This run uses the IHP SG13G2 PDK with a modified .lib file. The gates' delay, capacitance and power values were changed, so the results differ from those of the original IHP SG13G2. The other PDK files (.lef, .gds, wire RC) are unchanged.

`config.mk`:
```
export PLATFORM = ihp-sg13g2
export DESIGN_NAME = stack_mem_sequencer_flat
export DESIGN_NICKNAME = d
export VERILOG_FILES = /design/src/rtl/stack_mem_sequencer_if.sv /design/src/rtl/stack_mem_sequencer.sv /design/src/flat_wrapper.sv
export SDC_FILE = /design/constraint.sdc
export NUM_CORES = 1
export LEC_CHECK = 0
export BUFFER_PORTS_ARGS = -buffer_cell sg13g2_buf_2
export CAP_MARGIN = 15
export CORE_MARGIN = 20
export CORE_UTILIZATION = 59
export DETAILED_ROUTE_END_ITERATION = 16
export LIB_FILES = /design/modified/sg13g2_stdcell_typ_1p20V_25C.lib
export PLACE_DENSITY = 0.87
export SYNTH_ARGS = -nofsm -noshare
export SYNTH_HDL_FRONTEND = slang
export SYNTH_SLANG_ARGS = --single-unit
```
`constraint.sdc`:
```
create_clock -name clk -period 2.8 [get_ports clk]
set_input_delay 0.14 -clock clk [delete_from_list [all_inputs] [get_ports clk]]
set_output_delay 0.14 -clock clk [all_outputs]
set_load 0.01 [all_outputs]
```
`src/rtl/stack_mem_sequencer_if.sv`:
```
// Command / data-memory bus of the stack sequencer.
//   master: upstream pipeline and data memory side (drives commands, operands, mem_rdata)
//   slave : the sequencer itself (drives strobes, selects, addresses and read-back results)
// mem_wdata carries the word picked by data_sel from the operands latched at acceptance.
interface stack_mem_sequencer_if #(
  parameter int unsigned AW = 12
) ();
  logic          cmd_valid;
  logic [2:0]    cmd;
  logic [15:0]   alu_out;
  logic [AW-1:0] ea;
  logic [31:0]   pc;
  logic [2:0]    ccr;
  logic          int_req;
  logic [15:0]   mem_rdata;

  logic          busy;
  logic          mem_rd;
  logic          mem_wr;
  logic [1:0]    data_sel;
  logic          addr_sel;
  logic [AW-1:0] stack_addr;
  logic [AW-1:0] ea_q;
  logic [15:0]   mem_wdata;
  logic          rd_valid;
  logic [15:0]   rd_data;
  logic          pc_valid;
  logic [31:0]   pc_out;
  logic          ccr_valid;
  logic [2:0]    ccr_out;

  modport master (
    output cmd_valid, cmd, alu_out, ea, pc, ccr, int_req, mem_rdata,
    input  busy, mem_rd, mem_wr, data_sel, addr_sel, stack_addr, ea_q, mem_wdata,
    input  rd_valid, rd_data, pc_valid, pc_out, ccr_valid, ccr_out
  );

  modport slave (
    input  cmd_valid, cmd, alu_out, ea, pc, ccr, int_req, mem_rdata,
    output busy, mem_rd, mem_wr, data_sel, addr_sel, stack_addr, ea_q, mem_wdata,
    output rd_valid, rd_data, pc_valid, pc_out, ccr_valid, ccr_out
  );
endinterface

```
`src/rtl/stack_mem_sequencer.sv`:
```
// Stack / data-memory sequencer. Accepts one memory-class command in IDLE, latches its
// operands, owns the stack pointer and turns each command into a sequence of 16-bit
// data-memory accesses. Popped words, return PCs and restored flags are presented with
// single-cycle valid pulses.
// Ports:
//   clk  - rising-edge clock
//   rst  - synchronous active-high reset
//   bus  - stack_mem_sequencer_if.slave: command/operand inputs, memory strobes, selects,
//          addresses, write data and read-back results
module stack_mem_sequencer #(
  parameter int unsigned   AW       = 12,
  parameter logic [AW-1:0] SP_RESET = 12'hFFF
) (
  input logic                   clk,
  input logic                   rst,
  stack_mem_sequencer_if.slave  bus
);

  localparam logic [2:0] CmdPush = 3'd0;
  localparam logic [2:0] CmdPop  = 3'd1;
  localparam logic [2:0] CmdCall = 3'd2;
  localparam logic [2:0] CmdRet  = 3'd3;
  localparam logic [2:0] CmdInt  = 3'd4;
  localparam logic [2:0] CmdRti  = 3'd5;
  localparam logic [2:0] CmdLdd  = 3'd6;
  localparam logic [2:0] CmdStd  = 3'd7;

  localparam logic [1:0] SelAlu  = 2'b00;
  localparam logic [1:0] SelPcLo = 2'b01;
  localparam logic [1:0] SelPcHi = 2'b10;
  localparam logic [1:0] SelCcr  = 2'b11;

  typedef enum logic [4:0] {
    StIdle,
    StPu,
    StPo, StPd,
    StSt,
    StLd, StLdw,
    StC0, StC1,
    StI0, StI1, StI2,
    StR0, StR1, StR2,
    StT0, StT1, StT2, StT3
  } state_e;

  state_e        state_q, state_d;
  logic [AW-1:0] sp_q, sp_d;
  logic [AW-1:0] sp_inc, sp_dec;

  // Operands captured at acceptance.
  logic [15:0]   alu_q;
  logic [AW-1:0] ea_q;
  logic [31:0]   pc_q;
  logic [2:0]    ccr_in_q;

  // Read-back state.
  logic [15:0]   pcl_q, pcl_d;
  logic [2:0]    ccr_q, ccr_d;
  logic [15:0]   rd_hold_q;
  logic [31:0]   pc_hold_q;

  logic          accept;
  logic          mem_rd, mem_wr, addr_sel;
  logic [1:0]    data_sel;
  logic [AW-1:0] stack_addr;
  logic          rd_valid, pc_valid, ccr_valid;

  assign sp_inc = sp_q + AW'(1);
  assign sp_dec = sp_q - AW'(1);

  always_comb begin
    state_d    = state_q;
    sp_d       = sp_q;
    accept     = 1'b0;
    mem_rd     = 1'b0;
    mem_wr     = 1'b0;
    data_sel   = SelAlu;
    addr_sel   = 1'b0;
    stack_addr = sp_q;
    rd_valid   = 1'b0;
    pc_valid   = 1'b0;
    ccr_valid  = 1'b0;
    pcl_d      = pcl_q;
    ccr_d      = ccr_q;

    case (state_q)
      StIdle: begin
        // int_req wins over any command offered in the same cycle.
        if (bus.int_req) begin
          accept  = 1'b1;
          state_d = StI0;
        end else if (bus.cmd_valid) begin
          accept = 1'b1;
          case (bus.cmd)
            CmdPush: state_d = StPu;
            CmdPop:  state_d = StPo;
            CmdCall: state_d = StC0;
            CmdRet:  state_d = StR0;
            CmdInt:  state_d = StI0;
            CmdRti:  state_d = StT0;
            CmdLdd:  state_d = StLd;
            CmdStd:  state_d = StSt;
            default: state_d = StIdle;
          endcase
        end
      end

      // Pushes write at SP then decrement.
      StPu: begin
        mem_wr  = 1'b1;
        sp_d    = sp_dec;
        state_d = StIdle;
      end
      StC0: begin
        mem_wr   = 1'b1;
        data_sel = SelPcHi;
        sp_d     = sp_dec;
        state_d  = StC1;
      end
      StC1: begin
        mem_wr   = 1'b1;
        data_sel = SelPcLo;
        sp_d     = sp_dec;
        state_d  = StIdle;
      end
      StI0: begin
        mem_wr   = 1'b1;
        data_sel = SelPcHi;
        sp_d     = sp_dec;
        state_d  = StI1;
      end
      StI1: begin
        mem_wr   = 1'b1;
        data_sel = SelPcLo;
        sp_d     = sp_dec;
        state_d  = StI2;
      end
      StI2: begin
        mem_wr   = 1'b1;
        data_sel = SelCcr;
        sp_d     = sp_dec;
        state_d  = StIdle;
      end

      // Pops pre-increment and read at the new SP; data returns one cycle later.
      StPo: begin
        mem_rd     = 1'b1;
        stack_addr = sp_inc;
        sp_d       = sp_inc;
        state_d    = StPd;
      end
      StPd: begin
        rd_valid = 1'b1;
        state_d  = StIdle;
      end
      StR0: begin
        mem_rd     = 1'b1;
        stack_addr = sp_inc;
        sp_d       = sp_inc;
        state_d    = StR1;
      end
      StR1: begin
        mem_rd     = 1'b1;
        stack_addr = sp_inc;
        sp_d       = sp_inc;
        pcl_d      = bus.mem_rdata;
        state_d    = StR2;
      end
      StR2: begin
        pc_valid = 1'b1;
        state_d  = StIdle;
      end
      StT0: begin
        mem_rd     = 1'b1;
        stack_addr = sp_inc;
        sp_d       = sp_inc;
        state_d    = StT1;
      end
      StT1: begin
        mem_rd     = 1'b1;
        stack_addr = sp_inc;
        sp_d       = sp_inc;
        ccr_d      = bus.mem_rdata[2:0];
        state_d    = StT2;
      end
      StT2: begin
        mem_rd     = 1'b1;
        stack_addr = sp_inc;
        sp_d       = sp_inc;
        pcl_d      = bus.mem_rdata;
        state_d    = StT3;
      end
      StT3: begin
        pc_valid  = 1'b1;
        ccr_valid = 1'b1;
        state_d   = StIdle;
      end

      // Direct accesses at the latched effective address; SP untouched.
      StSt: begin
        mem_wr   = 1'b1;
        addr_sel = 1'b1;
        state_d  = StIdle;
      end
      StLd: begin
        mem_rd   = 1'b1;
        addr_sel = 1'b1;
        state_d  = StLdw;
      end
      StLdw: begin
        rd_valid = 1'b1;
        state_d  = StIdle;
      end

      default: state_d = StIdle;
    endcase
  end

  always_ff @(posedge clk) begin
    if (rst) begin
      state_q   <= StIdle;
      sp_q      <= SP_RESET;
      alu_q     <= '0;
      ea_q      <= '0;
      pc_q      <= '0;
      ccr_in_q  <= '0;
      pcl_q     <= '0;
      ccr_q     <= '0;
      rd_hold_q <= '0;
      pc_hold_q <= '0;
    end else begin
      state_q <= state_d;
      sp_q    <= sp_d;
      pcl_q   <= pcl_d;
      ccr_q   <= ccr_d;
      if (accept) begin
        alu_q    <= bus.alu_out;
        ea_q     <= bus.ea;
        pc_q     <= bus.pc;
        ccr_in_q <= bus.ccr;
      end
      if (rd_valid) rd_hold_q <= bus.mem_rdata;
      if (pc_valid) pc_hold_q <= {bus.mem_rdata, pcl_q};
    end
  end

  assign bus.busy       = (state_q != StIdle);
  assign bus.mem_rd     = mem_rd;
  assign bus.mem_wr     = mem_wr;
  assign bus.data_sel   = data_sel;
  assign bus.addr_sel   = addr_sel;
  assign bus.stack_addr = stack_addr;
  assign bus.ea_q       = ea_q;
  assign bus.rd_valid   = rd_valid;
  assign bus.pc_valid   = pc_valid;
  assign bus.ccr_valid  = ccr_valid;
  assign bus.ccr_out    = ccr_q;

  // Results track mem_rdata during their pulse and hold the last value afterwards.
  assign bus.rd_data = rd_valid ? bus.mem_rdata : rd_hold_q;
  assign bus.pc_out  = pc_valid ? {bus.mem_rdata, pcl_q} : pc_hold_q;

  always_comb begin
    case (data_sel)
      SelAlu:  bus.mem_wdata = alu_q;
      SelPcLo: bus.mem_wdata = pc_q[15:0];
      SelPcHi: bus.mem_wdata = pc_q[31:16];
      default: bus.mem_wdata = {13'b0, ccr_in_q};
    endcase
  end

endmodule

```
`src/flat_wrapper.sv`:
```
// flat-port wrapper written by rule: the top's interface ports become plain ports
module stack_mem_sequencer_flat 
#(
  parameter int unsigned   AW       = 12,
  parameter logic [AW-1:0] SP_RESET = 12'hFFF
)
  (clk, rst, bus_cmd_valid, bus_cmd, bus_alu_out, bus_ea, bus_pc, bus_ccr, bus_int_req, bus_mem_rdata, bus_busy, bus_mem_rd, bus_mem_wr, bus_data_sel, bus_addr_sel, bus_stack_addr, bus_ea_q, bus_mem_wdata, bus_rd_valid, bus_rd_data, bus_pc_valid, bus_pc_out, bus_ccr_valid, bus_ccr_out);
  stack_mem_sequencer_if #(.AW(AW)) bus_i ();
  input logic clk;
  input logic rst;
  input wire logic [$bits(bus_i.cmd_valid)-1:0] bus_cmd_valid;
  input wire logic [$bits(bus_i.cmd)-1:0] bus_cmd;
  input wire logic [$bits(bus_i.alu_out)-1:0] bus_alu_out;
  input wire logic [$bits(bus_i.ea)-1:0] bus_ea;
  input wire logic [$bits(bus_i.pc)-1:0] bus_pc;
  input wire logic [$bits(bus_i.ccr)-1:0] bus_ccr;
  input wire logic [$bits(bus_i.int_req)-1:0] bus_int_req;
  input wire logic [$bits(bus_i.mem_rdata)-1:0] bus_mem_rdata;
  output wire logic [$bits(bus_i.busy)-1:0] bus_busy;
  output wire logic [$bits(bus_i.mem_rd)-1:0] bus_mem_rd;
  output wire logic [$bits(bus_i.mem_wr)-1:0] bus_mem_wr;
  output wire logic [$bits(bus_i.data_sel)-1:0] bus_data_sel;
  output wire logic [$bits(bus_i.addr_sel)-1:0] bus_addr_sel;
  output wire logic [$bits(bus_i.stack_addr)-1:0] bus_stack_addr;
  output wire logic [$bits(bus_i.ea_q)-1:0] bus_ea_q;
  output wire logic [$bits(bus_i.mem_wdata)-1:0] bus_mem_wdata;
  output wire logic [$bits(bus_i.rd_valid)-1:0] bus_rd_valid;
  output wire logic [$bits(bus_i.rd_data)-1:0] bus_rd_data;
  output wire logic [$bits(bus_i.pc_valid)-1:0] bus_pc_valid;
  output wire logic [$bits(bus_i.pc_out)-1:0] bus_pc_out;
  output wire logic [$bits(bus_i.ccr_valid)-1:0] bus_ccr_valid;
  output wire logic [$bits(bus_i.ccr_out)-1:0] bus_ccr_out;
  assign bus_i.cmd_valid = bus_cmd_valid;
  assign bus_i.cmd = bus_cmd;
  assign bus_i.alu_out = bus_alu_out;
  assign bus_i.ea = bus_ea;
  assign bus_i.pc = bus_pc;
  assign bus_i.ccr = bus_ccr;
  assign bus_i.int_req = bus_int_req;
  assign bus_i.mem_rdata = bus_mem_rdata;
  assign bus_busy = bus_i.busy;
  assign bus_mem_rd = bus_i.mem_rd;
  assign bus_mem_wr = bus_i.mem_wr;
  assign bus_data_sel = bus_i.data_sel;
  assign bus_addr_sel = bus_i.addr_sel;
  assign bus_stack_addr = bus_i.stack_addr;
  assign bus_ea_q = bus_i.ea_q;
  assign bus_mem_wdata = bus_i.mem_wdata;
  assign bus_rd_valid = bus_i.rd_valid;
  assign bus_rd_data = bus_i.rd_data;
  assign bus_pc_valid = bus_i.pc_valid;
  assign bus_pc_out = bus_i.pc_out;
  assign bus_ccr_valid = bus_i.ccr_valid;
  assign bus_ccr_out = bus_i.ccr_out;
  stack_mem_sequencer #(.AW(AW), .SP_RESET(SP_RESET)) u_core (.clk(clk), .rst(rst), .bus(bus_i));
endmodule
```
`ihp-sg13g2_excerpts/config.mk`:
```
# Some lines of ihp-sg13g2/config.mk
# A value set with ?= is a default, which the design's own settings replace.
export DONT_USE_CELLS += \
sg13g2_lgcp_1 \
sg13g2_sighold \
sg13g2_slgcp_1 \
sg13g2_dfrbp_2
export IO_PLACER_V ?= Metal2
export IO_PLACER_H ?= Metal3
export CORE_MARGIN ?= 17.5
export PLACE_DENSITY ?= 0.65
export MIN_ROUTING_LAYER    ?= Metal2
export MAX_ROUTING_LAYER    ?= Metal5
```
`ihp-sg13g2_excerpts/tech.lef`:
```
# Some lines of ihp-sg13g2/lef/sg13g2_tech.lef
LAYER Metal2
  TYPE ROUTING ;
  DIRECTION VERTICAL ;
  PITCH 0.48 ;
  WIDTH 0.20 ;
END Metal2
LAYER Metal3
  TYPE ROUTING ;
  DIRECTION HORIZONTAL ;
  PITCH 0.42 ;
  WIDTH 0.20 ;
END Metal3
LAYER Metal4
  TYPE ROUTING ;
  DIRECTION VERTICAL ;
  PITCH 0.48 ;
  WIDTH 0.20 ;
END Metal4
LAYER Metal5
  TYPE ROUTING ;
  DIRECTION HORIZONTAL ;
  PITCH 0.42 ;
  WIDTH 0.20 ;
END Metal5
# Some lines of ihp-sg13g2/lef/sg13g2_stdcell.lef
SITE CoreSite
  CLASS CORE ;
  SIZE 0.48 BY 3.78 ;
END CoreSite
```
`ihp-sg13g2_excerpts/setRC.tcl`:
```
# Some lines of ihp-sg13g2/setRC.tcl
# kohm/um and pF/um, for estimates until the routed wires are extracted.
set_layer_rc -layer Metal2 -resistance 2.53519E-03 -capacitance 1.69121E-04
set_layer_rc -layer Metal3 -resistance 1.54329E-03 -capacitance 1.82832E-04
set_layer_rc -layer Metal4 -resistance 6.31424E-04 -capacitance 1.66454E-04
set_layer_rc -layer Metal5 -resistance 6.84051E-04 -capacitance 8.57431E-05
set_wire_rc -signal -resistance 2.07259E-03 -capacitance 1.73072E-04
set_wire_rc -clock -resistance 2.48603E-03 -capacitance 1.44812E-04
```
`ihp-sg13g2_excerpts/modified/cells.lib`:
```
/* modified .lib: these are not the original PDK's values */
/* An excerpt, not the whole library; the values are the modified ones that the flow read. It holds,
   for a selection of cell families, the type with the most total area after synthesis (run 1). It
   also covers part of the worst setup path after synthesis (run 1). Some of that path's arcs have
   their delay table, with only the index points near the path's slews and loads. Of an arc's
   conditions, only those that set its delay on the path are kept. The other tables are samples, cut
   to their first index points. Other cells, attributes and tables are omitted. */
/* /design/modified/sg13g2_stdcell_typ_1p20V_25C.lib (modified) */
library (sg13g2_stdcell_typ_1p20V_25C) {
  delay_model : table_lookup;
  capacitive_load_unit (1,pf);
  leakage_power_unit : "1pW";
  time_unit : "1ns";
  voltage_unit : "1V";
  nom_voltage : 1.2;
  power_lut_template (POWER_7x7ds1) {
    variable_1 : input_transition_time;
    variable_2 : total_output_net_capacitance;
  }
  lu_table_template (TIMING_DELAY_7x7ds1) {
    variable_1 : input_net_transition;
    variable_2 : total_output_net_capacitance;
  }
  power_lut_template (passive_POWER_7x1ds1) {
    variable_1 : input_transition_time;
  }
  cell (sg13g2_a21oi_1) {
    area : 9.072;
    cell_leakage_power : 187.742;
    pin (Y) {
      direction : "output";
      function : "!((A1*A2)+B1)";
      timing () {
        related_pin : "A1";
        timing_sense : negative_unate;
        timing_type : combinational;
        cell_rise (TIMING_DELAY_7x7ds1) {
          index_1 ("0.0186, 0.0966, 0.174");
          index_2 ("0.001, 0.0234, 0.039");
          values ( \
            "0.0487866, 0.185851, 0.279485", \
            "0.0755537, 0.219608, 0.313684", \
            "0.0902061, 0.24799, 0.343262" \
          );
        }
      }
    }
    pin (A1) {
      direction : "input";
      capacitance : 0.00301392;
      rise_capacitance : 0.00298592;
      fall_capacitance : 0.00304192;
    }
    pin (A2) {
      direction : "input";
      capacitance : 0.00304949;
      rise_capacitance : 0.00309582;
      fall_capacitance : 0.00300316;
    }
    pin (B1) {
      direction : "input";
      capacitance : 0.00287829;
      rise_capacitance : 0.0029488;
      fall_capacitance : 0.00280779;
    }
  }
  cell (sg13g2_and2_1) {
    area : 9.072;
    cell_leakage_power : 176.141;
    pin (X) {
      direction : "output";
      function : "(A*B)";
      timing () {
        related_pin : "B";
        timing_sense : positive_unate;
        timing_type : combinational;
        cell_fall (TIMING_DELAY_7x7ds1) {
          index_1 ("0.0186, 0.0966");
          index_2 ("0.001, 0.0234");
          values ( \
            "0.0700471, 0.13448", \
            "0.110997, 0.176719" \
          );
        }
      }
    }
    pin (A) {
      direction : "input";
      capacitance : 0.00269511;
      rise_capacitance : 0.00269703;
      fall_capacitance : 0.00269318;
    }
    pin (B) {
      direction : "input";
      capacitance : 0.00268829;
      rise_capacitance : 0.00274487;
      fall_capacitance : 0.0026317;
    }
  }
  cell (sg13g2_buf_8) {
    area : 23.5872;
    cell_leakage_power : 1018.25;
    pin (X) {
      direction : "output";
      function : "A";
      timing () {
        related_pin : "A";
        timing_sense : positive_unate;
        timing_type : combinational;
        cell_rise (TIMING_DELAY_7x7ds1) {
          index_1 ("0.0966, 0.174");
          index_2 ("0.001, 0.1872, 0.312");
          values ( \
            "0.147075, 0.263281, 0.331918", \
            "0.185693, 0.304982, 0.373472" \
          );
        }
      }
    }
    pin (A) {
      direction : "input";
      capacitance : 0.00890841;
      rise_capacitance : 0.0090572;
      fall_capacitance : 0.00875963;
    }
  }
  cell (sg13g2_dfrbpq_1) {
    area : 48.9888;
    cell_leakage_power : 653.46;
    pin (Q) {
      direction : "output";
      function : "IQ";
      timing () {
        related_pin : "CLK";
        timing_sense : non_unate;
        timing_type : rising_edge;
        cell_rise (TIMING_DELAY_7x7ds1) {
          index_1 ("0.0186, 0.0966, 0.174");
          index_2 ("0.001, 0.0234, 0.039");
          values ( \
            "0.273546, 0.387723, 0.463526", \
            "0.339295, 0.454479, 0.530485", \
            "0.384216, 0.499188, 0.575174" \
          );
        }
      }
    }
    pin (CLK) {
      direction : "input";
      capacitance : 0.00232653;
      rise_capacitance : 0.00249425;
      fall_capacitance : 0.00213085;
      internal_power () {
        rise_power (passive_POWER_7x1ds1) {
          index_1 ("0.0186, 0.0966, 0.174");
          values ( \
            "0.0146922, 0.0141785, 0.0142136" \
          );
        }
      }
    }
    pin (D) {
      direction : "input";
      capacitance : 0.00119248;
      rise_capacitance : 0.00118401;
      fall_capacitance : 0.00120096;
    }
    pin (RESET_B) {
      direction : "input";
      capacitance : 0.00427279;
      rise_capacitance : 0.00428114;
      fall_capacitance : 0.00426584;
    }
    ff (IQ,IQN) {
      clear : "RESET_B'";
      clocked_on : "CLK";
      next_state : "D";
    }
  }
  cell (sg13g2_inv_1) {
    area : 5.4432;
    cell_leakage_power : 109.626;
    pin (Y) {
      direction : "output";
      function : "!(A)";
      timing () {
        related_pin : "A";
        timing_sense : negative_unate;
        timing_type : combinational;
        cell_rise (TIMING_DELAY_7x7ds1) {
          index_1 ("0.0186, 0.0966, 0.174");
          index_2 ("0.001, 0.0234");
          values ( \
            "0.0287906, 0.118856", \
            "0.0557668, 0.178331", \
            "0.069243, 0.225442" \
          );
        }
      }
    }
    pin (A) {
      direction : "input";
      capacitance : 0.00240866;
      rise_capacitance : 0.00245213;
      fall_capacitance : 0.0023652;
    }
  }
  cell (sg13g2_mux2_1) {
    area : 18.144;
    cell_leakage_power : 263.583;
    pin (X) {
      direction : "output";
      function : "(!S*A0)+(S*A1)";
      timing () {
        related_pin : "S";
        timing_sense : negative_unate;
        timing_type : combinational;
        when : "(A0 * !A1)";
        cell_fall (TIMING_DELAY_7x7ds1) {
          index_1 ("0.0186, 0.0966");
          index_2 ("0.001, 0.0234");
          values ( \
            "0.174645, 0.257902", \
            "0.21671, 0.299876" \
          );
        }
      }
      internal_power () {
        related_pin : "S";
        rise_power (POWER_7x7ds1) {
          index_1 ("0.0186, 0.0966, 0.174");
          index_2 ("0.001, 0.0234");
          values ( \
            "0.00689835, 0.0071876", \
            "0.00682893, 0.00710351", \
            "0.00680521, 0.00702599" \
          );
        }
      }
    }
    pin (A0) {
      direction : "input";
      capacitance : 0.00269713;
      rise_capacitance : 0.00273832;
      fall_capacitance : 0.00265594;
    }
    pin (A1) {
      direction : "input";
      capacitance : 0.00279807;
      rise_capacitance : 0.00283909;
      fall_capacitance : 0.00275705;
    }
    pin (S) {
      direction : "input";
      capacitance : 0.0048988;
      rise_capacitance : 0.00494369;
      fall_capacitance : 0.00485391;
    }
  }
  cell (sg13g2_nand2_1) {
    area : 7.2576;
    cell_leakage_power : 179.553;
    pin (Y) {
      direction : "output";
      function : "!(A*B)";
      timing () {
        related_pin : "A";
        timing_sense : negative_unate;
        timing_type : combinational;
        cell_rise (TIMING_DELAY_7x7ds1) {
          index_1 ("0.0186, 0.0966, 0.174");
          index_2 ("0.001, 0.0234");
          values ( \
            "0.0240811, 0.0920719", \
            "0.0463279, 0.137284", \
            "0.0574301, 0.173106" \
          );
        }
      }
      internal_power () {
        related_pin : "B";
        rise_power (POWER_7x7ds1) {
          index_1 ("0.0186, 0.0966, 0.174");
          index_2 ("0.001, 0.0234, 0.039");
          values ( \
            "0.00143861, 0.00154742, 0.00152922", \
            "0.00132611, 0.00144703, 0.00145086", \
            "0.0014119, 0.00140155, 0.00142892" \
          );
        }
      }
    }
    pin (A) {
      direction : "input";
      capacitance : 0.00271277;
      rise_capacitance : 0.00275198;
      fall_capacitance : 0.00267357;
    }
    pin (B) {
      direction : "input";
      capacitance : 0.00279943;
      rise_capacitance : 0.00291027;
      fall_capacitance : 0.00268859;
    }
  }
  cell (sg13g2_nor3_1) {
    area : 9.072;
    cell_leakage_power : 204.431;
    pin (Y) {
      direction : "output";
      function : "!(A+B+C)";
    }
    pin (A) {
      direction : "input";
      capacitance : 0.00249911;
      rise_capacitance : 0.00246521;
      fall_capacitance : 0.00253301;
    }
    pin (B) {
      direction : "input";
      capacitance : 0.00250848;
      rise_capacitance : 0.0025005;
      fall_capacitance : 0.00251646;
    }
    pin (C) {
      direction : "input";
      capacitance : 0.00240597;
      rise_capacitance : 0.00247023;
      fall_capacitance : 0.00234171;
    }
  }
  cell (sg13g2_nor3_2) {
    area : 16.3296;
    pin (Y) {
      direction : "output";
      function : "!(A+B+C)";
      timing () {
        related_pin : "B";
        timing_sense : negative_unate;
        timing_type : combinational;
        cell_rise (TIMING_DELAY_7x7ds1) {
          index_1 ("0.0186, 0.0966");
          index_2 ("0.001, 0.0468");
          values ( \
            "0.0957523, 0.398705", \
            "0.132081, 0.441762" \
          );
        }
      }
    }
    pin (A) {
      direction : "input";
      capacitance : 0.00478054;
      rise_capacitance : 0.00472595;
      fall_capacitance : 0.00483514;
    }
    pin (B) {
      direction : "input";
      capacitance : 0.00477399;
      rise_capacitance : 0.00477262;
      fall_capacitance : 0.00477536;
    }
    pin (C) {
      direction : "input";
      capacitance : 0.00462464;
      rise_capacitance : 0.00476681;
      fall_capacitance : 0.00448245;
    }
  }
  cell (sg13g2_o21ai_1) {
    area : 9.072;
    cell_leakage_power : 229.218;
    pin (Y) {
      direction : "output";
      function : "!((A1+A2)*B1)";
      timing () {
        related_pin : "A1";
        timing_sense : negative_unate;
        timing_type : combinational;
        cell_rise (TIMING_DELAY_7x7ds1) {
          index_1 ("0.0186, 0.0966, 0.174");
          index_2 ("0.001, 0.0234");
          values ( \
            "0.125662, 0.420419", \
            "0.179255, 0.48134", \
            "0.214102, 0.533478" \
          );
        }
      }
    }
    pin (A1) {
      direction : "input";
      capacitance : 0.00323669;
      rise_capacitance : 0.00332561;
      fall_capacitance : 0.00314776;
    }
    pin (A2) {
      direction : "input";
      capacitance : 0.00320698;
      rise_capacitance : 0.00338644;
      fall_capacitance : 0.00302751;
    }
    pin (B1) {
      direction : "input";
      capacitance : 0.00308124;
      rise_capacitance : 0.00316764;
      fall_capacitance : 0.00299485;
    }
  }
  cell (sg13g2_or4_1) {
    area : 14.5152;
    cell_leakage_power : 207.262;
    pin (X) {
      direction : "output";
      function : "(A+B+C+D)";
      timing () {
        related_pin : "A";
        timing_sense : positive_unate;
        timing_type : combinational;
        cell_rise (TIMING_DELAY_7x7ds1) {
          index_1 ("0.0186, 0.0966, 0.174");
          index_2 ("0.001, 0.0234");
          values ( \
            "0.0830865, 0.168745", \
            "0.136075, 0.221545", \
            "0.172691, 0.25968" \
          );
        }
      }
    }
    pin (A) {
      direction : "input";
      capacitance : 0.00188913;
      rise_capacitance : 0.00189874;
      fall_capacitance : 0.00187952;
    }
    pin (B) {
      direction : "input";
      capacitance : 0.00182292;
      rise_capacitance : 0.00184854;
      fall_capacitance : 0.0017973;
    }
    pin (C) {
      direction : "input";
      capacitance : 0.001799;
      rise_capacitance : 0.00183622;
      fall_capacitance : 0.0017618;
    }
    pin (D) {
      direction : "input";
      capacitance : 0.00173907;
      rise_capacitance : 0.0018152;
      fall_capacitance : 0.00166295;
    }
  }
  cell (sg13g2_tiehi) {
    area : 7.2576;
    cell_leakage_power : 69.0987;
    pin (L_HI) {
      direction : "output";
      function : "1";
    }
  }
  cell (sg13g2_xnor2_1) {
    area : 14.5152;
    pin (Y) {
      direction : "output";
      function : "!(A^B)";
      timing () {
        related_pin : "A";
        timing_sense : non_unate;
        timing_type : combinational;
        cell_fall (TIMING_DELAY_7x7ds1) {
          index_1 ("0.0186, 0.0966, 0.174");
          index_2 ("0.001, 0.0234");
          values ( \
            "0.0702447, 0.208372", \
            "0.111877, 0.261773", \
            "0.139116, 0.30799" \
          );
        }
      }
    }
    pin (A) {
      direction : "input";
      capacitance : 0.00410391;
      rise_capacitance : 0.00412814;
      fall_capacitance : 0.00407968;
    }
    pin (B) {
      direction : "input";
      capacitance : 0.00371447;
      rise_capacitance : 0.00373002;
      fall_capacitance : 0.00369892;
    }
  }
  cell (sg13g2_xor2_1) {
    area : 14.5152;
    cell_leakage_power : 397.357;
    pin (X) {
      direction : "output";
      function : "(A^B)";
    }
    pin (A) {
      direction : "input";
      capacitance : 0.00419405;
      rise_capacitance : 0.00424396;
      fall_capacitance : 0.00414412;
    }
    pin (B) {
      direction : "input";
      capacitance : 0.003749;
      rise_capacitance : 0.00380824;
      fall_capacitance : 0.00368975;
    }
  }
}
```
The following results are with the modified .lib, not the original.
; ---- Word level (Yosys, flattened, before mapping)
; Memories as Yosys holds them, arrays and structs flattened.
; Cells that the tools add are included.
; W data, S select, Z words.
[word_totals]
regBits = 147
mem_bits_ro = 32
input_bits = 86
output_inout_bits = 100
elab_cells = 66
memories = 1
[classes]
add_sub_neg = 2
n_eq_ne = 21
mux = 18
n_reduce_logical = 14
[mem_list]
columns = memory, depth, word_bits, read_ports, rd_ports_with_merged_regs, write_ports, line
row1 = (name not given), 8, 4, 1, 0, 0, stack_mem_sequencer.sv:93  ; case (bus.cmd)
[op_table]
columns = operator, n
row1 = $pmux W5 S11, 1
row2 = $pmux W16 S3, 1
row3 = $eq A5 B4 Y1 const B, 8
row4 = $mux W32, 1
row5 = $pmux W12 S2, 1
row6 = $eq A5 B3 Y1 const B, 4
row7 = $mux W16, 1
row8 = $eq A5 B5 Y1 const B, 3
row9 = $reduce_or A7 Y1, 2
row10 = $add A12 B1 Y12 const B, 1
row11 = $mux W12, 1
row12 = $reduce_or A2 Y1, 6
row13 = $reduce_or A6 Y1, 2
row14 = $sub A12 B1 Y12 const B, 1
row15 = $eq A5 B2 Y1 const B, 2
row16 = $mux W5, 2
row17 = $mux W1, 9
row18 = $pmux W2 S3, 1
row19 = $eq A5 B1 Y1 const B, 1
row20 = $logic_not A5 Y1, 1
row21 = $reduce_bool A5 Y1, 1
row22 = $ne A3 B3 Y1 const B, 1
row23 = $eq A2 B1 Y1 const B, 1
row24 = $eq A2 B2 Y1 const B, 1
row25 = other kinds (2), 2

; ---- Logic depth before layout (Yosys ltp)
; Gate-level depths: netlist (run 1).
[logic_depth]
ltp_word = 5
mapped_depth = 9
mapped_depth_nobuf = 6

; ---- Worst setup path after synthesis (run 1)
; Ideal clock, no wire load.
[synth_timing]
kind = flip-flop to flip-flop
startpoint = reg u_core.state_q[0]
endpoint = reg u_core.rd_hold_q[0]
setup_time_ns = 0.208
t_arrival_ns = 1.586
slack_ns = 1.007
stages_incl_launch_ff = 8
n_path_buf = 3
synth_period_minus_slack_ns = 1.793
cell_sequence = dfrbpq_1 > buf_4 > xnor2_1 > nor3_2 > buf_4 > buf_8 > mux2_1 > and2_1
[synth_via]
elab_chain_len = 4
elab_cells_between_ends = 5
classes_between = eq/ne (2) / mux (2) / reduce/logical (1)
[synth_rtl]
columns = item, line
row1 = "start, declared", stack_mem_sequencer.sv:45  ; state_e state_q, state_d;
row2 = "start signal, assigned", stack_mem_sequencer.sv:220  ; state_q <= StIdle;
row3 = "start signal, assigned", stack_mem_sequencer.sv:231  ; state_q <= state_d;
row4 = $eq A5 B2 Y1 or $eq A5 B3 Y1 (tied branches), stack_mem_sequencer.sv:85  ; case (state_q)
row5 = $reduce_or A2 Y1 (no line) (*), n/a
row6 = $mux W1 (*), stack_mem_sequencer.sv:85
row7 = named net bus_rd_valid, flat_wrapper.sv:27  ; output wire logic [$bits(bus_i.rd_valid)-1:0] bus_rd_valid;
row8 = $mux W16 (*), n/a
row9 = named net bus_rd_data[0], flat_wrapper.sv:28  ; output wire logic [$bits(bus_i.rd_data)-1:0] bus_rd_data;
row10 = "end signal, assigned", stack_mem_sequencer.sv:241  ; if (rd_valid) rd_hold_q <= bus.mem_rdata;
row11 = "end, declared", stack_mem_sequencer.sv:58  ; logic [15:0] rd_hold_q;
; The timed path passes the listed nets; every way through them passes the cells marked *.
; A chain may end at the register's enable or synchronous reset.

; ---- Worst setup path in the final report (run 1)
[layout_timing]
startpoint = reg u_core.state_q[3]
endpoint = out bus_mem_wdata[8]
[layout_via]
elab_chain_len = 5
elab_cells_between_ends = 12
classes_between = eq/ne (7) / mux (2) / reduce/logical (3)
[layout_rtl]
columns = item, line
row1 = $eq A5 B3 Y1 or $eq A5 B4 Y1 (tied branches), stack_mem_sequencer.sv:85
row2 = $reduce_or A2 Y1 (no line), n/a
row3 = $pmux W2 S3 (*), stack_mem_sequencer.sv:85
row4 = "$eq A2 B2 Y1, or another cell as far along", stack_mem_sequencer.sv:263  ; case (data_sel)
row5 = $pmux W16 S3 (*), stack_mem_sequencer.sv:263
row6 = "end, declared", flat_wrapper.sv:26  ; output wire logic [$bits(bus_i.mem_wdata)-1:0] bus_mem_wdata;
; Mark *: on every way between the ends. The rest lies on a longest branch, timed or not.

; ---- Use of the excerpt's cells after synthesis (run 1)
[synth_cells_by_type]
columns = lib_cell, n, area_um2
row1 = dfrbpq_1, 147, 7201.4
row2 = nand2_1, 188, 1364.4
row3 = mux2_1, 61, 1106.8
row4 = a21oi_1, 94, 852.8
row5 = and2_1, 54, 489.9
row6 = buf_8, 16, 377.4
row7 = o21ai_1, 31, 281.2
row8 = inv_1, 24, 130.6
row9 = nor3_1, 13, 117.9
row10 = or4_1, 7, 101.6
row11 = xor2_1, 7, 101.6
row12 = xnor2_1, 6, 87.1
row13 = nor3_2, 3, 49.0
row14 = tiehi, 1, 7.3
row15 = types not in the excerpt (22), 150, 1481.6
row16 = total, 802, 13750.5

; ---- Cell delays on the worst setup path before layout (run 1)
; Ideal clock, no wire load.
[synth_path_start]
kind = flip-flop to flip-flop
launch_clk_at_ns = 0.0000
[synth_arcs]
columns = lib_cell, pins, edges, in_slew_ns, output_load_pF, cell_delay_ns, t_out_ns
row1 = dfrbpq_1, CLK->Q, rise->rise, 0.0000, 0.0140, 0.3239, 0.3239
row2 = buf_4, A->X, rise->rise, 0.1172, 0.0305, 0.2278, 0.5517
row3 = xnor2_1, A->Y, rise->fall, 0.0795, 0.0048, 0.1276, 0.6793
row4 = nor3_2, B->Y, fall->rise, 0.0772, 0.0040, 0.1433, 0.8227
row5 = buf_4, A->X, rise->rise, 0.1018, 0.0437, 0.2355, 1.0582
row6 = buf_8, A->X, rise->rise, 0.0973, 0.0545, 0.1808, 1.2390
row7 = mux2_1, S->X, rise->fall, 0.0678, 0.0126, 0.2444, 1.4834
row8 = and2_1, B->X, fall->fall, 0.0785, 0.0012, 0.1021, 1.5855
[synth_capture]
t_arrival_ns = 1.5855
required_ns = 2.5921
slack_ns = 1.0066

The following results are with the modified .lib, not the original.
==> flow_metrics.py, run 1 <==
metrics = {
    "worst_setup_path": {
        "slowest_stage": "dfrbpq_2",
        "r2r_cells": 9,
        "cp-start-kind": "register",
        "worstSetupPathType": "reg -> out",
        "rrSetupSlack_ps": 370,
        "crit_buf_inv": 3,
        "cp_data_required_time_ps": 2660,
        "critPathMostFrequentCell": "buf_8",
        "crit_start": "u_core.state_q[3]",
        "cp.arrival_ps": 2620,
        "setup.worst_path.end": "bus_mem_wdata[8]",
        "worst_r2r_startpoint": "u_core.state_q[1]",
        "slowest_delay_ps": 410,
        "cpLargestDelayFamily": "buffers and inverters",
        "r2r-end": "u_core.pc_q[31]",
        "cp.depth": 8,
        "cp_max_fo": 8,
        "cp-end-kind": "output port",
        "crit_chain": "buf_8 -> nor2b_2 -> mux2_1 -> and2_1 -> buf_8 -> a22oi_1 -> o21ai_1 -> buf_2",
    },
    "global_routing": {
        "grt_pass1_wl_um": 58600,
        "grt_max_degree": 17,
        "antenna_found_initial": 0,
        "overflow": 0,
        "grtUsageTotal_pct": 14.1,
        "grt_pass1_vias": 7738,
    },
    "floorplan": {
        "io_pins": 186,
        "tap_cells": 0,
        "dieArea_mm2": 0.0371,
        "start_util_pct": 61.3,
        "rows": 39,
        "dieHeight_um": 193,
        "core_area_mm2": 0.0224,
        "die_x_um": 193,
    },
    "worst_hold_path": {
        "hold_path.class": "in -> reg",
    },
    "power_and_ir_drop": {
        "vdd_drop_max_mv": 7.33,
        "p_comb_share_pct": 18.2,
        "power_leakage_nw": 533,
        "seqPwrFrac_pct": 55.0,
        "p_sw_share_pct": 22.5,
        "intPower_mw": 6.16,
        "switching_power_mw": 1.79,
        "clkPwrFrac_pct": 26.8,
        "p_per_area_mw_per_mm2": 409,
    },
    "placed_design": {
        "io_buffers": 185,
        "place_ws_ps": 307,
        "gp_congestion": 0.576,
        "hpwl_um": 23000,
    },
    "timing": {
        "period_share_pct": 98.5,
        "drv_fanout": 1,
        "fmax_mhz": 363,
        "slew_viol_final": 0,
        "setup-violations-final": 0,
        "setup_ws_ps": 41.9,
        "slew_headroom_pct": 83.5,
        "final_hold_viol_count": 0,
        "tns_ps": 0,
        "tightestPinTransition_ps": 415,
        "skew_ps": 18.9,
        "period_needed_ps": 2760,
    },
    "clock_network": {
        "clock_sinks": 147,
        "root_buffer": "buf_8",
        "clkTransAtPathRegs_ps": 40,
        "cts_tree": "built",
        "htreeDepth": 5,
        "insertion_delay_ps": 650,
        "clk_path_buf_depth": 3,
        "cts_buffers": 49,
    },
    "routing": {
        "vias": 7861,
        "routed_wl_um": 39600,
        "drc_errors": 0,
        "first_pass_iters": 5,
        "routed-wl-metal4_um": 3170,
        "ant_nets": 0,
        "viasPerCell": 6.01,
        "wl_metal3_um": 15700,
        "metal2Wirelength_um": 20700,
        "first_iter_violations": 633,
        "wl_per_cell_um": 30.3,
    },
    "logic_synthesis": {
        "yosysWarnings": 1,
        "synth_top_flop_cell": "dfrbpq_1",
        "avgSynthCellArea_um2": 17.1,
        "ys_ff_latch": 147,
        "synth_cells": 802,
        "yosysSeqAreaShare_pct": 52.4,
        "ys_types": 36,
        "synth_area_mm2": 0.0138,
    },
    "final_layout": {
        "syn_to_final_growth_pct": 41.3,
        "drive_above_1_share_pct": 21.1,
        "diodes": 0,
        "nNetsFinal": 1382,
    },
    "run_status": {
        "status": "finished, violations left",
        "violations": "max-fanout violations",
    },
    "flow_run": {
        "maxCapViolCount": 0,
    },
}
cells in the final DEF, fill, tap and decap left out, drive strengths merged:
cell type,count
a21oi,94
a21o,3
a221oi,2
o21ai,31
nor2,21
nand2b,6
a22oi,21
and4,1
xor2,7
and3,7
inv,40
dlygate4sd3,81
nor3,16
nand3,14
or3,5
tiehi,147
dfrbpq,147
buf,327
nand4,2
nor2b,6
mux2,61
nand2,188
or4,7
nor4,2
or2,10
and2,54
xnor2,6
nand3b,1
registers in the layout, indices dropped and copies added, names as in the netlist:
name and count:
u_core.ccr_in_q 3, u_core.alu_q 16, u_core.pc_hold_q 32, u_core.pcl_q 16, u_core.bus.ccr_out 3, u_core.pc_q 32, u_core.sp_q 12, u_core.rd_hold_q 16
u_core.state_q 5, u_core.bus.ea_q 12
how the worst min path moves through the flow:
stage               slack, ps            endpoint           start  cells after the start
floorplan                 280     u_core.alu_q[0]  bus_alu_out[0]                      2
finish                     40   u_core.state_q[3]             rst                      4
global placement          380     u_core.pc_q[20]      bus_pc[20]                      3
global route               20   u_core.state_q[4]   bus_cmd_valid                      4
detailed placement        390  u_core.bus.ea_q[6]       bus_ea[6]                      3
CTS                         3   u_core.state_q[3]             rst                      4
tightest hold or removal path: stages:
cell and delay [ps]:
buf_2 150, nor3_1 100, nor2_1 110, a21oi_1 90
metal layers:
| layer | track usage [%] | vias to the layer above | share of wire (%) |
|---|---|---|---|
| Metal4 | 1.50 | 7 | 8.0 |
| Metal3 | 19.4 | 447 | 40 |
| Metal5 | 0 | - | 0.15 |
| Metal1 | - | 3652 | - |
| Metal2 | 37.8 | 3755 | 52 |
cells in the mapped netlist (3+ instances only):
| master | n | area (µm²) |
|---|---|---|
| dfrbpq_1 | 147 | 7200 |
| nand3_1 | 14 | 127 |
| o21ai_1 | 31 | 281 |
| and3_1 | 7 | 88.9 |
| or3_1 | 5 | 63.5 |
| nor2b_1 | 4 | 36.3 |
| and2_1 | 54 | 490 |
| xor2_1 | 7 | 102 |
| nor3_2 | 3 | 49.0 |
| nor2_2 | 5 | 54.4 |
| xnor2_1 | 6 | 87.1 |
| nor2_1 | 16 | 116 |
| buf_8 | 16 | 377 |
| or4_1 | 7 | 102 |
| a22oi_1 | 21 | 228 |
| nand2b_1 | 6 | 54.4 |
| buf_2 | 14 | 127 |
| nand2_1 | 188 | 1360 |
| buf_1 | 22 | 160 |
| inv_1 | 24 | 131 |
| buf_4 | 10 | 145 |
| nor3_1 | 13 | 118 |
| mux2_1 | 61 | 1110 |
| or2_1 | 10 | 90.7 |
| a21oi_1 | 94 | 853 |
per-stage QoR:
step           area [µm²]  hold slack, ps  total power [mW]  utilization [%]  cells
2_1_floorplan       14800             279              5.26                -    948
3_3_place_gp        16300             382              5.57             72.6   1151
3_5_place_dp        16300             387              5.60             72.6   1151
4_1_cts             19300            3.06              7.74             85.8   1300
5_1_grt             19400            21.5              8.21             86.6   1307
6_report            19400            35.4              7.95             86.6   1307
area by class of cell:
class,instances,area [µm²]
clock buffers,49,1500
inverters,27,163
fillers,631,3000
repair buffers,359,3810
clock inverters,13,70.8
tie cells,147,1070
multi-input cells,565,5610
flip-flops and latches,147,7210
power by group through the flow:
stage	registers (mW)	clock network [mW]	logic, mW
2_1_floorplan	4.36	0	0.902
3_3_place_gp	4.39	0	1.17
3_5_place_dp	4.40	0	1.21
4_1_cts	4.35	2.10	1.29
5_1_grt	4.39	2.25	1.57
6_report	4.37	2.13	1.45
what timing repair did:
action / 4_1_cts / 5_1_grt
setup buffers: 6 / 7
endpoints found under the hold margin: 116 / 0
hold buffers: 81 / 0
setup endpoints to repair: 49 / 60
gates resized for setup: 10 / 24
pin swaps: 3 / 5
cell families after synthesis:
group	share of synthesized area [%]
other cells	0.0528
xor+xnor	1.37
simple gates	20.7
mux	8.05
flops	52.4
compound gates	10.4
buf+inv	7.02
No activity file was read; power rests on OpenSTA's default activity.
==> run 2, diff against run 1 <==
--- a/config.mk
+++ b/config.mk
@@ -8,10 +8,10 @@
 export BUFFER_PORTS_ARGS = -buffer_cell sg13g2_buf_2
 export CAP_MARGIN = 15
 export CORE_MARGIN = 20
-export CORE_UTILIZATION = 59
+export CORE_UTILIZATION = 50
 export DETAILED_ROUTE_END_ITERATION = 16
 export LIB_FILES = /design/modified/sg13g2_stdcell_typ_1p20V_25C.lib
-export PLACE_DENSITY = 0.87
+export PLACE_DENSITY_LB_ADDON = 0.15
 export SYNTH_ARGS = -nofsm -noshare
 export SYNTH_HDL_FRONTEND = slang
 export SYNTH_SLANG_ARGS = --single-unit
==> constraint.sdc (replaced) <==
create_clock -name clk -period 2.4 [get_ports clk]
set_input_delay 0.12 -clock clk [delete_from_list [all_inputs] [get_ports clk]]
set_output_delay 0.12 -clock clk [all_outputs]
set_load 0.01 [all_outputs]
The following results are with the modified .lib, not the original.
==> flow_metrics.py, run 2 (same netlist as run 1, synthesis figures left out) <==
metrics = {
    "power_and_ir_drop": {
        "power_leakage_nw": 781,
        "p_per_area_mw_per_mm2": 458,
        "vdd_drop_max_mv": 5.14,
        "power.total_mw": 9.38,
    },
    "worst_setup_path": {
        "cp_data_required_time_ps": 2280,
        "cp_max_fo": 8,
        "worstSetupPathType": "reg -> out",
        "r2r_cells": 10,
        "cp.arrival_ps": 2380,
        "cp-end-kind": "output port",
        "cp-start-kind": "register",
    },
    "global_routing": {
        "use_metal2_pct": 27.1,
        "grt_pass1_vias": 7467,
        "overflow": 0,
        "grtUsageTotal_pct": 10.3,
        "antenna_found_initial": 0,
        "grt_max_degree": 17,
        "grtUsagemetal4_pct": 0.170,
        "top_usage_layer": "Metal2",
        "metal3_usage_pct": 15.2,
        "grt_pass1_wl_um": 49900,
    },
    "timing": {
        "rsz0062_at_grt": "true",
        "final_hold_viol_count": 0,
        "tightestPinTransition_ps": 317,
        "holdWs_ps": 34.4,
        "period_share_pct": 104,
        "slew_headroom_pct": 87.4,
        "drv_fanout": 1,
        "skew_ps": 13.3,
        "fmax_mhz": 401,
        "setup-violations-final": 44,
        "period_needed_ps": 2500,
        "slew_viol_final": 0,
        "tns_ps": -1560,
        "setup_ws_ps": -95.2,
    },
    "clock_network": {
        "clock_sinks": 147,
        "root_buffer": "buf_8",
        "clkTransAtPathRegs_ps": 40,
        "cts_tree": "built",
        "cts_buffers": 49,
        "htreeDepth": 5,
        "insertion_delay_ps": 640,
        "clk_path_buf_depth": 3,
    },
    "routing": {
        "first_iter_violations": 368,
        "routed_wl_um": 33200,
        "ant_nets": 0,
        "metal2Wirelength_um": 18600,
        "wl_metal3_um": 13600,
        "drc_errors": 0,
        "wl_per_cell_um": 24.2,
        "vias": 7211,
        "viasPerCell": 5.26,
        "first_pass_iters": 5,
        "routed-wl-metal4_um": 925,
    },
    "final_layout": {
        "final_common_cell": "buf_2",
        "multi_input_area_mm2": 0.00566,
        "syn_to_final_growth_pct": 48.8,
        "final.fill_count": 1131,
        "drive_above_1_share_pct": 23.8,
        "instances_no_fill": 1372,
        "final_cell_mix": "buf_2 (200), nand2_1 (186), tiehi (147)",
        "final_util_pct": 76.0,
        "reg_top3": "u_core.pc_hold_q: 32 flops, u_core.pc_q: 32 flops",
        "diodes": 0,
        "final_cell_area_mm2": 0.0205,
        "register_area_mm2": 0.00722,
        "nNetsFinal": 1447,
    },
    "placed_design": {
        "place_inst": 1152,
        "hpwl_um": 22800,
        "place_ws_ps": 114,
        "gp_congestion": 0.561,
        "placed_area_mm2": 0.0164,
        "io_buffers": 185,
    },
    "floorplan": {
        "start_util_pct": 51.1,
        "core_area_mm2": 0.0269,
        "tap_cells": 0,
        "dieArea_mm2": 0.0424,
        "rows": 43,
        "dieHeight_um": 206,
        "die_x_um": 206,
        "io_pins": 186,
    },
    "run_status": {
        "violations": "max-fanout violations, negative setup slack",
        "status": "finished, violations left",
    },
    "worst_hold_path": {
        "hold_path.class": "in -> reg",
        "min_path_cells": 4,
    },
    "flow_run": {
        "maxCapViolCount": 0,
    },
}
-- run 2: changes by cell type in the layout (fill, tap and decap cells not counted), moves of 3 or more --
cell           change
buf_1             +32
buf_16             +4
buf_2              +6
buf_4              +3
buf_8             +17
dfrbpq_1           -4
dfrbpq_2           +4
dlygate4sd3_1      +3
nor2_1             -9
nor2_2             +9
-- run 2: area by class of cell --
class                      count  area share, %
tie                          147           5.21
sequential                   147           35.3
timing repair buffer         424           23.3
clock buffer                  49           7.35
multi-input combinational    565           27.7
clock inverter                13          0.346
inverter                      27          0.807
-- run 2: what timing repair did --
action                                 in CTS  in global routing
setup endpoints to repair                  81                107
pin swaps                                  12                 21
gates resized for setup                    68                 26
hold buffers                               84                  0
setup buffers                              53                 27
endpoints found under the hold margin     116                  0
-- run 2: per-layer routing --
| metal | share of wire, % | vias up |
|---|---|---|
| Metal1 | - | 3782 |
| Metal2 | 56 | 3251 |
| Metal5 | 0.11 | - |
| Metal3 | 41 | 176 |
| Metal4 | 2.8 | 2 |
-- run 2: worst paths after layout --
path | start | end | slack, ps
worst max-delay path | u_core.state_q[3] | bus_pc_out[22] | -100
worst min-delay path | bus_cmd_valid | u_core.state_q[2] | 30
worst max register to register | u_core.state_q[3] | u_core.sp_q[0] | 30
worst min register to register | u_core.pc_q[0] | u_core.pc_q[0] | 470
-- run 2: report_power, final --
group	internal [mW]	switching, mW
registers	4.95	0.141
clock network	1.61	0.855
logic	0.801	1.02
-- run 2: critical path: stages (launching register included) --
cell and delay (ps):
dfrbpq_2 420, and2_2 180, mux2_2 200, nand2_2 270, buf_8 270, mux2_1 240, buf_8 160
==> run 3, diff against run 2 <==
--- a/config.mk
+++ b/config.mk
@@ -12,6 +12,7 @@
 export DETAILED_ROUTE_END_ITERATION = 16
 export LIB_FILES = /design/modified/sg13g2_stdcell_typ_1p20V_25C.lib
 export PLACE_DENSITY_LB_ADDON = 0.15
+export SKIP_LAST_GASP = 1
 export SYNTH_ARGS = -nofsm -noshare
 export SYNTH_HDL_FRONTEND = slang
 export SYNTH_SLANG_ARGS = --single-unit
The following results are with the modified .lib, not the original.
==> flow_metrics.py, run 3 (same netlist as run 1, synthesis figures left out) <==
metrics = {
    "run_status": {
        "status": "finished, violations left",
        "violations": "max-fanout violations, negative setup slack",
    },
    "placed_design": {
        "place_inst": 1152,
        "hpwl_um": 22800,
        "gp_congestion": 0.561,
        "io_buffers": 185,
        "place_ws_ps": 114,
        "placed_area_mm2": 0.0164,
    },
    "global_routing": {
        "grt_pass1_vias": 7470,
        "grt_pass1_wl_um": 49900,
        "overflow": 0,
        "antenna_found_initial": 0,
        "grtUsageTotal_pct": 10.3,
        "grt_max_degree": 17,
    },
    "timing": {
        "final_hold_viol_count": 0,
        "slew_headroom_pct": 87.0,
        "slew_viol_final": 0,
        "period_needed_ps": 2490,
        "drv_fanout": 1,
        "setup-violations-final": 45,
        "tightestPinTransition_ps": 326,
        "fmax_mhz": 401,
        "rsz0062_at_grt": "true",
        "period_share_pct": 104,
        "setup_ws_ps": -91.2,
        "skew_ps": 13.8,
    },
    "final_layout": {
        "final.fill_count": 1134,
        "drive_above_1_share_pct": 23.5,
        "final_cell_area_mm2": 0.0204,
        "reg_top3": "u_core.pc_hold_q: 32 flops, u_core.pc_q: 32 flops",
        "final_common_cell": "buf_2",
        "final_cell_mix": "buf_2 (198), nand2_1 (186), tiehi (147)",
        "register_area_mm2": 0.00722,
        "final_util_pct": 76.0,
        "multi_input_area_mm2": 0.00566,
        "diodes": 0,
        "instances_no_fill": 1372,
        "nNetsFinal": 1447,
        "syn_to_final_growth_pct": 48.7,
    },
    "routing": {
        "ant_nets": 0,
        "viasPerCell": 5.23,
        "first_iter_violations": 432,
        "drc_errors": 0,
        "routed_wl_um": 33200,
        "wl_per_cell_um": 24.2,
        "first_pass_iters": 4,
        "vias": 7182,
    },
    "power_and_ir_drop": {
        "power_leakage_nw": 781,
        "seqPwrFrac_pct": 54.3,
        "intPower_mw": 7.35,
        "switching_power_mw": 2.01,
        "p_comb_share_pct": 19.4,
        "p_per_area_mw_per_mm2": 458,
        "clkPwrFrac_pct": 26.3,
        "p_sw_share_pct": 21.5,
        "vdd_drop_max_mv": 5.14,
    },
    "clock_network": {
        "root_buffer": "buf_8",
        "cts_tree": "built",
        "htreeDepth": 5,
        "cts_buffers": 49,
        "clkTransAtPathRegs_ps": 40,
        "clock_sinks": 147,
        "insertion_delay_ps": 640,
        "clk_path_buf_depth": 3,
    },
    "worst_setup_path": {
        "critPathMostFrequentCell": "buf_8",
        "slowest_stage": "dfrbpq_2",
        "cp-start-kind": "register",
        "cp.arrival_ps": 2370,
        "cp_data_required_time_ps": 2280,
        "worstSetupPathType": "reg -> out",
        "cp_max_fo": 8,
        "crit_chain": "and2_2 -> mux2_2 -> nand2_2 -> buf_8 -> mux2_1 -> buf_8",
        "slowest_delay_ps": 420,
        "cp-end-kind": "output port",
    },
    "floorplan": {
        "rows": 43,
        "tap_cells": 0,
        "core_area_mm2": 0.0269,
        "die_x_um": 206,
        "dieHeight_um": 206,
        "dieArea_mm2": 0.0424,
        "start_util_pct": 51.1,
        "io_pins": 186,
    },
    "flow_run": {
        "maxCapViolCount": 0,
    },
    "worst_hold_path": {
        "hold_path.class": "in -> reg",
    },
}
[run 3: changes by cell type in the layout (fill, tap and decap cells not counted)]
cell     change
nor2_2       -1
nor2_1       +1
a21oi_2      -1
buf_1        +2
a21oi_1      +1
buf_2        -2
[run 3: path summary, 6_finish.rpt]
path	cells after the start	from	slack, ps	endpoint
worst min register to register	2	u_core.pc_q[0]	470	u_core.pc_q[0]
worst max register to register	10	u_core.state_q[3]	-10	u_core.sp_q[0]
worst max-delay path	6	u_core.state_q[3]	-90	bus_pc_out[22]
worst min-delay path	4	bus_cmd_valid	40	u_core.state_q[2]
[run 3: cell type report]
cell class              count  area share, %
clock buffers              49           7.36
tie cells                 147           5.22
flip-flops and latches    147           35.3
repair buffers            424           23.3
multi-input cells         565           27.7
clock inverters            13          0.346
inverters                  27          0.807
[run 3: timing repair]
action | 4_1_cts | 5_1_grt
pin swaps | 11 | 17
hold buffers | 84 | 0
setup buffers | 53 | 27
gates resized for setup | 68 | 22
hold endpoints to repair | 116 | 0
cloned | 0 | 0
endpoints found under the setup margin | 81 | 107
[run 3: metal layers]
| metal | track usage (%) | up-vias | wire (µm) |
|---|---|---|---|
| Metal1 | - | 3779 | - |
| Metal2 | 27.1 | 3236 | 18500 |
| Metal3 | 15.2 | 165 | 13700 |
| Metal4 | 0.170 | 2 | 987 |
| Metal5 | 0 | - | 36 |
[run 3: worst max-delay path: cells and delay by family (launching register included)]
| kind | cells | cell delay (ps) |
|---|---|---|
| flip-flops | 1 | 420 |
| buffers and inverters | 2 | 430 |
| AND/OR/NAND/NOR | 2 | 450 |
| multiplexers | 2 | 430 |
[run 3: through the flow]
step	power (mW)	hold WS [ps]	setup TNS, ps
floorplan	6.13	259	0
global placement	6.58	362	0
detailed placement	6.60	367	0
CTS	9.30	0.152	-1970
global route	9.73	35.5	-11530
finish	9.37	38.7	-1430
[run 3: power by group through the flow]
stage	Sequential (mW)	Clock, mW	Combinational [mW]
floorplan	5.08	0	1.05
global placement	5.13	0	1.46
detailed placement	5.13	0	1.47
CTS	5.09	2.49	1.72
global route	5.11	2.62	2.00
finish	5.09	2.46	1.82
